<file path="config.mk">
export PLATFORM = asap7
export DESIGN_NAME = ws2812_receiver
export DESIGN_NICKNAME = d
export VERILOG_FILES = /design/src/rtl/ws2812_pkg.sv /design/src/rtl/sync2.sv /design/src/rtl/ws2812_receiver.sv
export SDC_FILE = /design/constraint.sdc
export NUM_CORES = 1
export LEC_CHECK = 0
export ABC_AREA = 1
export BUFFER_PORTS_ARGS = -buffer_cell BUFx2_ASAP7_75t_R
export CAP_MARGIN = 10
export CORE_AREA = 2.5 2.5 17 11.5
export CORNER = TC
export CTS_BUF_LIST = BUFx8_ASAP7_75t_R
export CTS_CLUSTER_DIAMETER = 5
export DETAILED_ROUTE_END_ITERATION = 16
export DIE_AREA = 0 0 19.5 14
export PLACE_DENSITY_LB_ADDON = 0.2
export SKIP_CTS_REPAIR_TIMING = 1
export SYNTH_ARGS = -nofsm -noshare
export SYNTH_HDL_FRONTEND = slang
export SYNTH_SLANG_ARGS = --single-unit
</file>
<file path="constraint.sdc">
# times in ps, capacitances in fF
create_clock -name clk -period 720 [get_ports clk]
set_input_delay 180 -clock clk [delete_from_list [all_inputs] [get_ports clk]]
set_output_delay 180 -clock clk [all_outputs]
set_load 1 [all_outputs]
</file>
<file path="src/rtl/ws2812_pkg.sv">
// Shared WS2812 line timing and FSM encoding, used by both receiver and transmitter.
package ws2812_pkg;

    // Nominal bit timing in 50 MHz clk cycles
    localparam int unsigned T0H   = 20;
    localparam int unsigned T1H   = 40;
    localparam int unsigned TOTAL = 62;

    localparam int unsigned CLK_THRESH = 30;
    localparam int unsigned MIN_HIGH   = 8;
    localparam int unsigned MAX_HIGH   = 60;
    localparam int unsigned RESET_CYC  = 2500;

    localparam logic [1:0] ST_IDLE = 2'd0;
    localparam logic [1:0] ST_HIGH = 2'd1;
    localparam logic [1:0] ST_LOW  = 2'd2;

endpackage

</file>
<file path="src/rtl/sync2.sv">
// Two-flop synchronizer for the asynchronous serial line.
module sync2 (
    input  logic clk,
    input  logic reset_n,
    input  logic d,
    output logic q
);

    logic meta;

    always_ff @(posedge clk or negedge reset_n) begin
        if (!reset_n) begin
            meta <= 1'b0;
            q    <= 1'b0;
        end else begin
            meta <= d;
            q    <= meta;
        end
    end

endmodule

</file>
<file path="src/rtl/ws2812_receiver.sv">
// WS2812 pulse-width decoder: assembles 24-bit pixels, detects frame end and forwards
// the remainder of the stream once the first CONSUME pixels have been taken.
module ws2812_receiver #(
    parameter int unsigned CLK_THRESH = ws2812_pkg::CLK_THRESH,
    parameter int unsigned MIN_HIGH   = ws2812_pkg::MIN_HIGH,
    parameter int unsigned MAX_HIGH   = ws2812_pkg::MAX_HIGH,
    parameter int unsigned RESET_CYC  = ws2812_pkg::RESET_CYC,
    parameter int unsigned CONSUME    = 1
) (
    input  logic        clk,
    input  logic        reset_n,
    input  logic        din,
    output logic [23:0] pixel_data,
    output logic        pixel_valid,
    output logic [15:0] pixel_count,
    output logic        frame_done,
    output logic        err,
    output logic        dout,
    output logic        busy
);

    import ws2812_pkg::*;

    logic        din_s;
    logic        din_d;
    logic        rise;
    logic        fall;
    logic [1:0]  state_q;
    logic [1:0]  state_d;
    logic [11:0] cnt_q;
    logic [12:0] width;
    logic        bad_width;
    logic        bit_val;
    logic        classify;
    logic        frame_end;
    logic        consumed;
    logic        fwd_q;
    logic        fwd_d;
    logic [23:0] shift_q;
    logic [4:0]  bit_cnt_q;

    sync2 u_sync2 (
        .clk     (clk),
        .reset_n (reset_n),
        .d       (din),
        .q       (din_s)
    );

    assign rise = din_s & ~din_d;
    assign fall = ~din_s & din_d;

    // The counter clears on the edge itself, so the pulse width is one more than its value
    assign width     = {1'b0, cnt_q} + 13'd1;
    assign bad_width = (width < 13'(MIN_HIGH)) || (width > 13'(MAX_HIGH));
    assign bit_val   = (width >= 13'(CLK_THRESH));
    assign classify  = (state_q == ST_HIGH) && fall;
    assign frame_end = (state_q == ST_LOW) && !rise && (width >= 13'(RESET_CYC));
    assign consumed  = ({16'd0, pixel_count} >= CONSUME);

    // frame_done guards the cycle where pixel_count still holds the previous frame's total
    always_comb begin
        fwd_d = fwd_q | (rise & consumed & ~frame_done);
        if (frame_end) begin
            fwd_d = 1'b0;
        end
    end

    always_comb begin
        state_d = state_q;
        case (state_q)
            ST_IDLE: if (rise) state_d = ST_HIGH;
            ST_HIGH: if (fall) state_d = ST_LOW;
            ST_LOW: begin
                if (rise) begin
                    state_d = ST_HIGH;
                end else if (frame_end) begin
                    state_d = ST_IDLE;
                end
            end
            default: state_d = ST_IDLE;
        endcase
    end

    always_ff @(posedge clk or negedge reset_n) begin
        if (!reset_n) begin
            state_q     <= ST_IDLE;
            din_d       <= 1'b0;
            cnt_q       <= 12'd0;
            shift_q     <= 24'd0;
            bit_cnt_q   <= 5'd0;
            pixel_data  <= 24'd0;
            pixel_valid <= 1'b0;
            pixel_count <= 16'd0;
            frame_done  <= 1'b0;
            err         <= 1'b0;
            busy        <= 1'b0;
            fwd_q       <= 1'b0;
            dout        <= 1'b0;
        end else begin
            state_q     <= state_d;
            din_d       <= din_s;
            pixel_valid <= 1'b0;
            frame_done  <= 1'b0;
            err         <= 1'b0;
            fwd_q       <= fwd_d;
            dout        <= fwd_d & din_s;

            if (rise || fall) begin
                cnt_q <= 12'd0;
            end else if (cnt_q != 12'hFFF) begin
                cnt_q <= cnt_q + 12'd1;
            end

            if (classify) begin
                if (bad_width) begin
                    err       <= 1'b1;
                    shift_q   <= 24'd0;
                    bit_cnt_q <= 5'd0;
                end else if (bit_cnt_q == 5'd23) begin
                    pixel_data  <= {shift_q[22:0], bit_val};
                    pixel_valid <= 1'b1;
                    if (pixel_count != 16'hFFFF) begin
                        pixel_count <= pixel_count + 16'd1;
                    end
                    shift_q   <= 24'd0;
                    bit_cnt_q <= 5'd0;
                end else begin
                    shift_q   <= {shift_q[22:0], bit_val};
                    bit_cnt_q <= bit_cnt_q + 5'd1;
                end
            end

            if (frame_end) begin
                frame_done <= 1'b1;
                busy       <= 1'b0;
                if (bit_cnt_q != 5'd0) begin
                    err <= 1'b1;
                end
                shift_q   <= 24'd0;
                bit_cnt_q <= 5'd0;
            end

            if (frame_done) begin
                pixel_count <= 16'd0;
            end

            if ((state_q == ST_IDLE) && rise) begin
                busy <= 1'b1;
            end
        end
    end

endmodule

</file>
==> results of run 1 <==
[final cells by class]
class                           instances  share of cell area [%]
Clock inverter                          7                    1.49
Multi-Input combinational cell        360                    43.2
Sequential cell                        91                    38.0
Timing Repair Buffer                   51                    4.17
Inverter                              104                    5.07
Tap cell                               64                    2.05
Clock buffer                            9                    1.73
Tie cell                               91                    4.38
[where the power goes]
group / total, mW / switching [mW] / internal, mW
Clock: 0.108 / 0.0594 / 0.0488
Sequential: 0.0898 / 0.00260 / 0.0872
Combinational: 0.0250 / 0.0192 / 0.00577
[routing by layer]
layer / GRT usage, % / wire (µm) / vias to the layer above
M6: 0 / 0 / 0
M7: 0 / 0 / -
M1: - / - / 2005
M5: 1.57 / 40 / 0
M4: 1.69 / 132 / 55
M3: 13.4 / 729 / 356
M2: 16.0 / 582 / 2938
[cell families after synthesis]
kind of cell | share of synthesized area, %
other | 0.0543
xor gates and xnor gates | 2.59
DFF | 42.8
AOI/OAI and AO/OA | 13.0
and+or+nand+nor | 33.1
buffers and inverters | 8.43
[through the flow]
step                      hold slack (ps)  instance area (µm²)
after floorplan                      46.6                 84.5
after global placement               46.7                 88.0
final                                46.3                 90.9
after global routing                 46.7                 90.9
after detailed placement             46.9                 88.0
after CTS                            46.3                 90.9
[flip-flops by register name (all words and copies together) (netlist names), 2 cells and up]
name and count:
bit_cnt_q 5, cnt_q 12, pixel_count 16, pixel_data 24, shift_q 23, state_q 2
[path summary, 6_finish.rpt]
path | to | depth (start not counted) | slack [ps]
worst max-delay path | pixel_data[18] | 11 | 206
worst min-delay path | u_sync2.q | 1 | 46
worst max register to register | pixel_data[18] | 11 | 206
worst min register to register | u_sync2.q | 1 | 46
max in group asynchronous | cnt_q[4] | 2 | 439
min in group asynchronous | pixel_data[23] | 1 | 133
[cell usage in the layout (no fill, tap or decap), types with 8 or more instances in the layout]
master,count
INVx1,100
NOR2x2,8
BUFx2,46
BUFx8,9
AND3x1,14
NAND2x1,72
TIEHIx1,91
DFFASRHQNx1,91
AND4x1,24
AOI21x1,12
AO21x1,40
OAI21x1,44
XOR2x2,11
AND2x2,11
NOR2x1,55
NAND3x1,41
[critical path: stages (launching register included)]
cell and delay (ps):
DFFASRHQNx1 73, NOR2x2 34, NAND2x2 26, NOR2x2 22
INVx1 15, NAND2x1 20, NAND2x1 26, NOR3x1 78
NAND3x1 50, BUFx3 68, NOR2x1 28, AO21x1 27
==> run metrics, run 1 <==
outcome finished, final reports clean; Commonest cells post-synth INVx1, DFFASRHQNx1, NAND2x1, NOR2x1, OAI21x1; # H-tree levels 3; Synth Instances 582; ys async rst share 100%; starting density of the core 64.7%; crit path kind flip-flop to flip-flop; pre-CTS WS 230 ps; Max Cap Viol 0; vias in the first global route just under 5000; post-route setup slack 206 ps; power density cells between 2000 and 2500 nW/µm²; fin crit period 514 ps; first-pass GRT wire length ~2500 µm; Die X 19.5 µm; global route total overflow 0; pin count of the biggest net entering global routing 52; Ports 48; largest buffer count on any clock path 2; routed vias/inst 6.89; gpl congestion 0.559; CP arrival 564 ps; Initial DRC Count 86; clock skew 4.17 ps; Yosys cell types 27; worst hold start u_sync2.meta; IO Port Bufs 47; final hold vios 0; post-route antenna net violation count 0; post-synth top area cell DFFASRHQNx1; register area 34.5 µm²; Req. time, crit path 769 ps; Sum Neg Setup Slack 0 ps; Total Nets Final 711; setup violators final 0; Startpoint Class flip-flop; mapped cell area 80.6 µm²; Critical Path Start cnt_q[0]; CTS root buf BUFx8; Final Cycle Share a little under three quarters; drt wl/cell between 1.5 and 2 µm; number of synthesized register bits between 90 and 100; placed cells 761; Multi-input gate area 39.2 µm²; Post-synth top flop DFFASRHQNx1; Clk Latency, worst-skew pair 57 ps; core area 125 µm²; Hold WC Path Type flip-flop to flip-flop; ant diodes 0; via count 5354; fill count 599; max-slew violations 0; crit path max fanout 46; DP Wirelength 1100 µm; RSZ-0062 raised after global routing no; RR Startpoint cnt_q[0]; actual slew at the worst max-slew pin 197 ps; Die Ht 14 µm; register area share after synthesis between 40% and 50%; DRC 0; Detailed Route WL 1480 µm; total power 0.223 mW; Peak VDD IR 1.27 mV; CTS Buf Count 9; CTS sink cnt around 90; slew margin rel. 38.6%; Area Growth Syn to Fin 12.8%; f_max 1950 MHz; Non-Filler Instances slightly below 800; CTS tree done; die area between 200 and 300 µm²; row count 32; Lkg Pwr roughly 67 nW; Syn Area/Cell 0.138 µm²; yosys warns 1; Clk pin slew, worst setup/hold paths about 19 ps; nature of the critical path endpoint flip-flop; largest cells by area after synthesis DFFASRHQNx1, NAND3x1, NAND2x1; GRT Overall Usage 6.74%; post-route core utilization 73.0%; most common cell in the netlist INVx1; Synth top area share a little over two fifths; share of cells above drive strength 1 15.8%; drt pass-1 iters 2
No activity file was read; power rests on OpenSTA's default activity.
==> run 2: changes to the inputs <==
CORE_AREA = 2.5 2.5 18.1 12.1   (was 2.5 2.5 17 11.5)
DIE_AREA = 0 0 20.6 14.6   (was 0 0 19.5 14)
clock period = 455 ps   (was 720 ps; I/O delays follow)
==> run 2 against run 1 <==
Against the previous run:
- largest cell class unchanged
- clock-buffer cell count stayed put
- via count is 2.2% lower
- largest power group unchanged
- design area is 0.66% higher
- critical path depth stayed put
- register-to-register slack worse by 160 ps
- non-clock buffer count is 6 higher
==> run metrics, run 2 (same netlist as run 1, synthesis figures left out) <==
Detailed Route WL 1460 µm (-1.8%); Startpoint Class flip-flop; crit path max fanout 31 (-33%); CTS tree done; outcome finished, final reports clean; Sum Neg Setup Slack 0 ps (unchanged); f_max 2440 MHz (+25%); setup violators final 0 (unchanged); power density cells 3800 nW/µm² (+55%); Gate power share 11.4% (+0.2 points); # H-tree levels 3 (unchanged); row count 34 (+6.3%); DP Wirelength 1070 µm (-2.2%); actual slew at the worst max-slew pin 194 ps (-2.71 ps); drt pass-1 iters 4 (+2); Clk pin slew, worst setup/hold paths 20 ps (+2 ps); drt wl/cell 1.85 µm (-3.0%); Die X 20.6 µm (+5.6%); total power 0.348 mW (+56%); Hold WC Path Type flip-flop to flip-flop; Ports 48 (unchanged); routed vias/inst 6.65 (-3.4%); share of cells above drive strength 1 16.6% (+0.70 points); Peak VDD IR 1.93 mV (+52%); ant diodes 0 (unchanged); vias in the first global route 4776 (-2.6%); biggest regs pixel_data (24), shift_q (23), pixel_count (16); crit-path cells NOR2x2 > NAND3x2 > NOR2x1 > NOR2x1 > NOR2x2 > NAND2x1 > NOR2x1 > OAI21x1 > BUFx6f > NAND3x1 > NAND2x1; starting density of the core 56.4% (-8.2 points); CTS sink cnt 91 (unchanged); clock skew 4.49 ps (+0.319 ps); max-slew violations 0 (unchanged); Biggest register pixel_data; most used cell along the critical path NOR2x1; Buffers & Inverters on Critical Path 1 (-1); GR Util M2 15.0% (-0.98 points); fin crit period 410 ps (-104 ps); CTS Buf Count 9 (unchanged); gpl congestion 0.546 (-2.4%); Min Hold Slack 47.1 ps (+0.858 ps); Req. time, crit path 491 ps (-278 ps); Final Cycle Share 90.1% (+19 points); RSZ-0062 raised after global routing no; DRC 0 (unchanged); crit-path leading delay family simple AND/OR/NAND/NOR gates; first-pass GRT wire length 2380 µm (-3.2%); most frequent cells in the layout INVx1, DFFASRHQNx1, TIEHIx1, NAND2x1, NOR2x1; switching share of power 36.0% (-0.45 points); internal power 0.223 mW (+57%); final hold vios 0 (unchanged); Area Growth Syn to Fin 13.6%; largest buffer count on any clock path 2 (unchanged); Total Nets Final 717 (+0.84%); nature of the critical path endpoint flip-flop; crit path kind flip-flop to flip-flop; Die Ht 14.6 µm (+4.3%); CP max stage cell DFFASRHQNx1; commonest non-fill, non-tap cell in the layout INVx1; global route total overflow 0 (unchanged); Lkg Pwr 68.6 nW (+2.8%); CTS root buf BUFx8; pin count of the biggest net entering global routing 49 (-5.8%); Clk Latency, worst-skew pair 56 ps (about the same); M3 usage 10.9% (-2.6 points); Flop pwr share 40.9% (+0.6 points); GRT Overall Usage 5.95% (-0.79 points); core area 143 µm² (+15%); global route hottest layer M2; die area 301 µm² (+10%); flop-to-flop setup slack 45 ps (-161 ps); Clk pwr share 47.8% (-0.7 points); fill count 761 (+27%); IO Port Bufs 47 (unchanged); CP arrival 446 ps (-117 ps); Largest register FFs 24 (unchanged); P_sw 0.125 mW (+54%); critical path's largest stage delay 81 ps (+3 ps); Initial DRC Count 129 (+50%); post-route antenna net violation count 0 (unchanged); GR Util M4 2.13% (+0.44 points); slew margin rel. 39.4% (+0.85 points); via count 5236 (-2.2%); Max Cap Viol 0 (unchanged)
## run 2: cell types whose count changed in the layout (fill, tap and decap cells not counted), sizes merged
cell     previous run  this run
BUF                60        66
CKINVDC             3         2
INV               108       109
## run 2: path summary, 6_finish.rpt
kind	startpoint	to	depth (start not counted)
worst max-delay path	cnt_q[4]	bit_cnt_q[1]	11
worst min-delay path	u_sync2.meta	u_sync2.q	1
worst max register to register	cnt_q[4]	bit_cnt_q[1]	11
worst min register to register	u_sync2.meta	u_sync2.q	1
max in group asynchronous	reset_n	shift_q[5]	2
min in group asynchronous	reset_n	cnt_q[4]	1
## run 2: power by group through the flow
stage          registers (mW)  logic, mW  clock network, mW
2_1_floorplan           0.146     0.0320                  0
3_3_place_gp            0.146     0.0388                  0
3_5_place_dp            0.146     0.0396                  0
4_1_cts                 0.142     0.0396              0.168
5_1_grt                 0.142     0.0422              0.176
6_report                0.142     0.0396              0.166
## run 2: stage by stage
step           area, µm²  worst slack, ps  std cells  util (%)
2_1_floorplan       84.5             89.8        672         -
3_3_place_gp        88.9             65.1        771      62.3
3_5_place_dp        88.9             56.4        771      62.3
4_1_cts             91.5             57.3        787      64.1
5_1_grt             91.5             34.6        787      64.1
6_report            91.5             44.9        787      64.1
## run 2: worst register-to-register path, delay by kind of cell, from the launching register on
| kind | cells | stage delay (ps) |
|---|---|---|
| flip-flops | 1 | 81 |
| AO/OA/AOI/OAI | 1 | 23 |
| buffers and inverters | 1 | 45 |
| AND/OR/NAND/NOR | 9 | 241 |
## run 2: routing by layer
layer / wire length (µm) / vias up
M6: 0 / 0
M3: 671 / 263
M1: - / 2017
M4: 135 / 45
M7: 0 / -
M2: 626 / 2911
M5: 24 / 0
## run 2: area by class of cell
| type | count | area, µm² | share of cell area, % |
|---|---|---|---|
| timing repair buffer | 57 | 4.61 | 5.04 |
| multi-input combinational | 360 | 39.2 | 42.9 |
| clock buffer | 9 | 1.57 | 1.72 |
| sequential | 91 | 34.5 | 37.7 |
| tie | 91 | 3.98 | 4.35 |
| inverter | 104 | 4.61 | 5.04 |
| tap | 68 | 1.98 | 2.17 |
| clock inverter | 7 | 1.02 | 1.12 |
==> run 3: changes to the inputs <==
CORE_AREA = 2.5 2.5 17 11.5   (was 2.5 2.5 18.1 12.1)
DIE_AREA = 0 0 19.5 14   (was 0 0 20.6 14.6)
clock period = 480 ps   (was 455 ps; I/O delays follow)
==> run 3 against run 2 <==
Against the previous run:
- critical path depth down 1
- sequential cell count is the same
- first-iteration DRC count decreased by 8.5%
- clock power down 8%
- fmax is 1.4% lower
- largest power group unchanged
- combinational power about the same
- clock skew rose by 0.16 ps
==> run metrics, run 3 (same netlist as run 1, synthesis figures left out) <==
crit path max fanout 12 (-61%); worst hold start u_sync2.meta; CTS sink cnt 91 (unchanged); total power 0.327 mW (-5.9%); M3 usage 13.6% (+2.7 points); Die Ht 14 µm (-4.1%); Sum Neg Setup Slack 0 ps (unchanged); Clk pwr share 46.7% (-1.1 points); CTS root buf BUFx8; placed cells 769 (-0.26%); Largest register FFs 24 (unchanged); first-pass GRT wire length 2450 µm (+2.9%); Hold Crit Depth 1 (unchanged); share of cells above drive strength 1 16.5% (-0.023 points); final hold vios 0 (unchanged); drt wl/cell 1.91 µm (+3.1%); power density cells 3590 nW/µm² (-5.5%); setup violators final 0 (unchanged); nature of the critical path endpoint flip-flop; Clk Latency, worst-skew pair 56 ps (about the same); R2R cell count 10 (-1); row count 32 (-5.9%); DP Wirelength 1110 µm (+3.3%); GRT Overall Usage 6.75% (+0.80 points); Biggest register pixel_data; slew margin rel. 46.8% (+7.3 points); drt pass-1 iters 4 (unchanged); RSZ-0062 raised after global routing no; reg2reg end pixel_count[6]; outcome finished, final reports clean; Die X 19.5 µm (-5.3%); Initial DRC Count 118 (-8.5%); biggest regs pixel_data (24), shift_q (23), pixel_count (16); largest buffer count on any clock path 2 (unchanged); Hold Crit Endpoint u_sync2.q; pin count of the biggest net entering global routing 49 (unchanged); DRC 0 (unchanged); internal power 0.216 mW (-2.9%); CTS tree done; P_sw 0.111 mW (-11%); commonest non-fill, non-tap cell in the layout INVx1; GR Util M4 1.60% (-0.52 points); clock skew 4.65 ps (+0.163 ps); Area Growth Syn to Fin 13.0%; crit path kind flip-flop to flip-flop; global route total overflow 0 (unchanged); Req. time, crit path 516 ps (+25 ps); Total Nets Final 719 (+0.28%); CP arrival 452 ps (+5 ps); vias in the first global route 4852 (+1.6%); placed cell area 88.9 µm² (unchanged); Peak VDD IR 1.73 mV (-11%); flop-to-flop setup slack 64 ps (+19 ps); routed vias/inst 6.74 (+1.4%); Gate power share 12.0% (+0.6 points); Ports 48 (unchanged); GR Util M2 16.3% (+1.3 points); fin crit period 416 ps (+5.78 ps); f_max 2400 MHz (-1.4%); actual slew at the worst max-slew pin 170 ps (-23.5 ps); most frequent cells in the layout INVx1, DFFASRHQNx1, TIEHIx1, NAND2x1, NOR2x1; Max Cap Viol 0 (unchanged); via count 5287 (+0.97%); ant diodes 0 (unchanged); starting density of the core 64.7% (+8.2 points); core area 125 µm² (-13%); Final Cycle Share 86.6% (-3.5 points); max-slew violations 0 (unchanged); Flop pwr share 41.2% (+0.3 points); Non-Filler Instances 784 (-0.38%); die area 273 µm² (-9.2%); # H-tree levels 3 (unchanged); CTS Buf Count 9 (unchanged); IO Port Bufs 47 (unchanged); Detailed Route WL 1500 µm (+2.7%); Startpoint Class flip-flop; Lkg Pwr 68.7 nW (+0.20%); Clk pin slew, worst setup/hold paths 18 ps (-2 ps); switching share of power 33.9% (-2.1 points); gpl congestion 0.551 (+0.97%); RR Startpoint pixel_count[0]; global route hottest layer M2; design area 91.0 µm² (-0.53%); Min Hold Slack 48.4 ps (+1.24 ps); Hold WC Path Type flip-flop to flip-flop; post-route antenna net violation count 0 (unchanged)
==> run 3: worst max-delay path by stage <==
stage	startpoint	to	slack [ps]	cells past startpoint
4_1_cts	pixel_count[0]	pixel_count[6]	68	10
6_report	pixel_count[0]	pixel_count[6]	64	10
3_3_place_gp	pixel_count[0]	pixel_count[1]	78	10
3_5_place_dp	pixel_count[0]	pixel_count[6]	64	10
5_1_grt	pixel_count[0]	pixel_count[1]	50	10
2_1_floorplan	pixel_count[0]	pixel_count[2]	115	11
==> run 3: cell type report <==
type,instances,area [µm²]
inverters,104,4.61
fillers,621,33.6
clock inverters,5,0.365
repair buffers,59,4.72
flip-flops and latches,91,34.5
multi-input cells,360,39.2
clock buffers,10,1.75
tie cells,91,3.98
well taps,64,1.87
==> run 3: power by group through the flow <==
stage / sequential, mW / combinational [mW] / clock, mW
finish: 0.135 / 0.0394 / 0.153
floorplan: 0.138 / 0.0303 / 0
detailed placement: 0.138 / 0.0390 / 0
global route: 0.135 / 0.0415 / 0.161
CTS: 0.135 / 0.0391 / 0.154
global placement: 0.138 / 0.0385 / 0
==> run 3: through the flow <==
stage	utilization, %	setup slack (ps)
final	73.1	64.1
after global routing	73.1	49.7
after CTS	73.1	67.6
after detailed placement	71.4	64.2
after global placement	71.4	77.9
after floorplan	-	115
==> run 3: worst max-delay path: stages, from the launching register on <==
cell and delay, ps:
DFFASRHQNx1 72, NOR2x1 29, NAND2x2 25, NOR2x2 24
NAND3x2 24, NOR3x1 25, NAND3x1 33, NOR3x1 40
OAI21x1 76, NAND2x1 24, NAND2x1 20
==> run 3: routing by layer <==
layer,vias up,routed length (µm)
M6,0,0
M2,2914,584
M7,-,0
M5,0,30
M4,41,142
M1,2021,-
M3,311,741
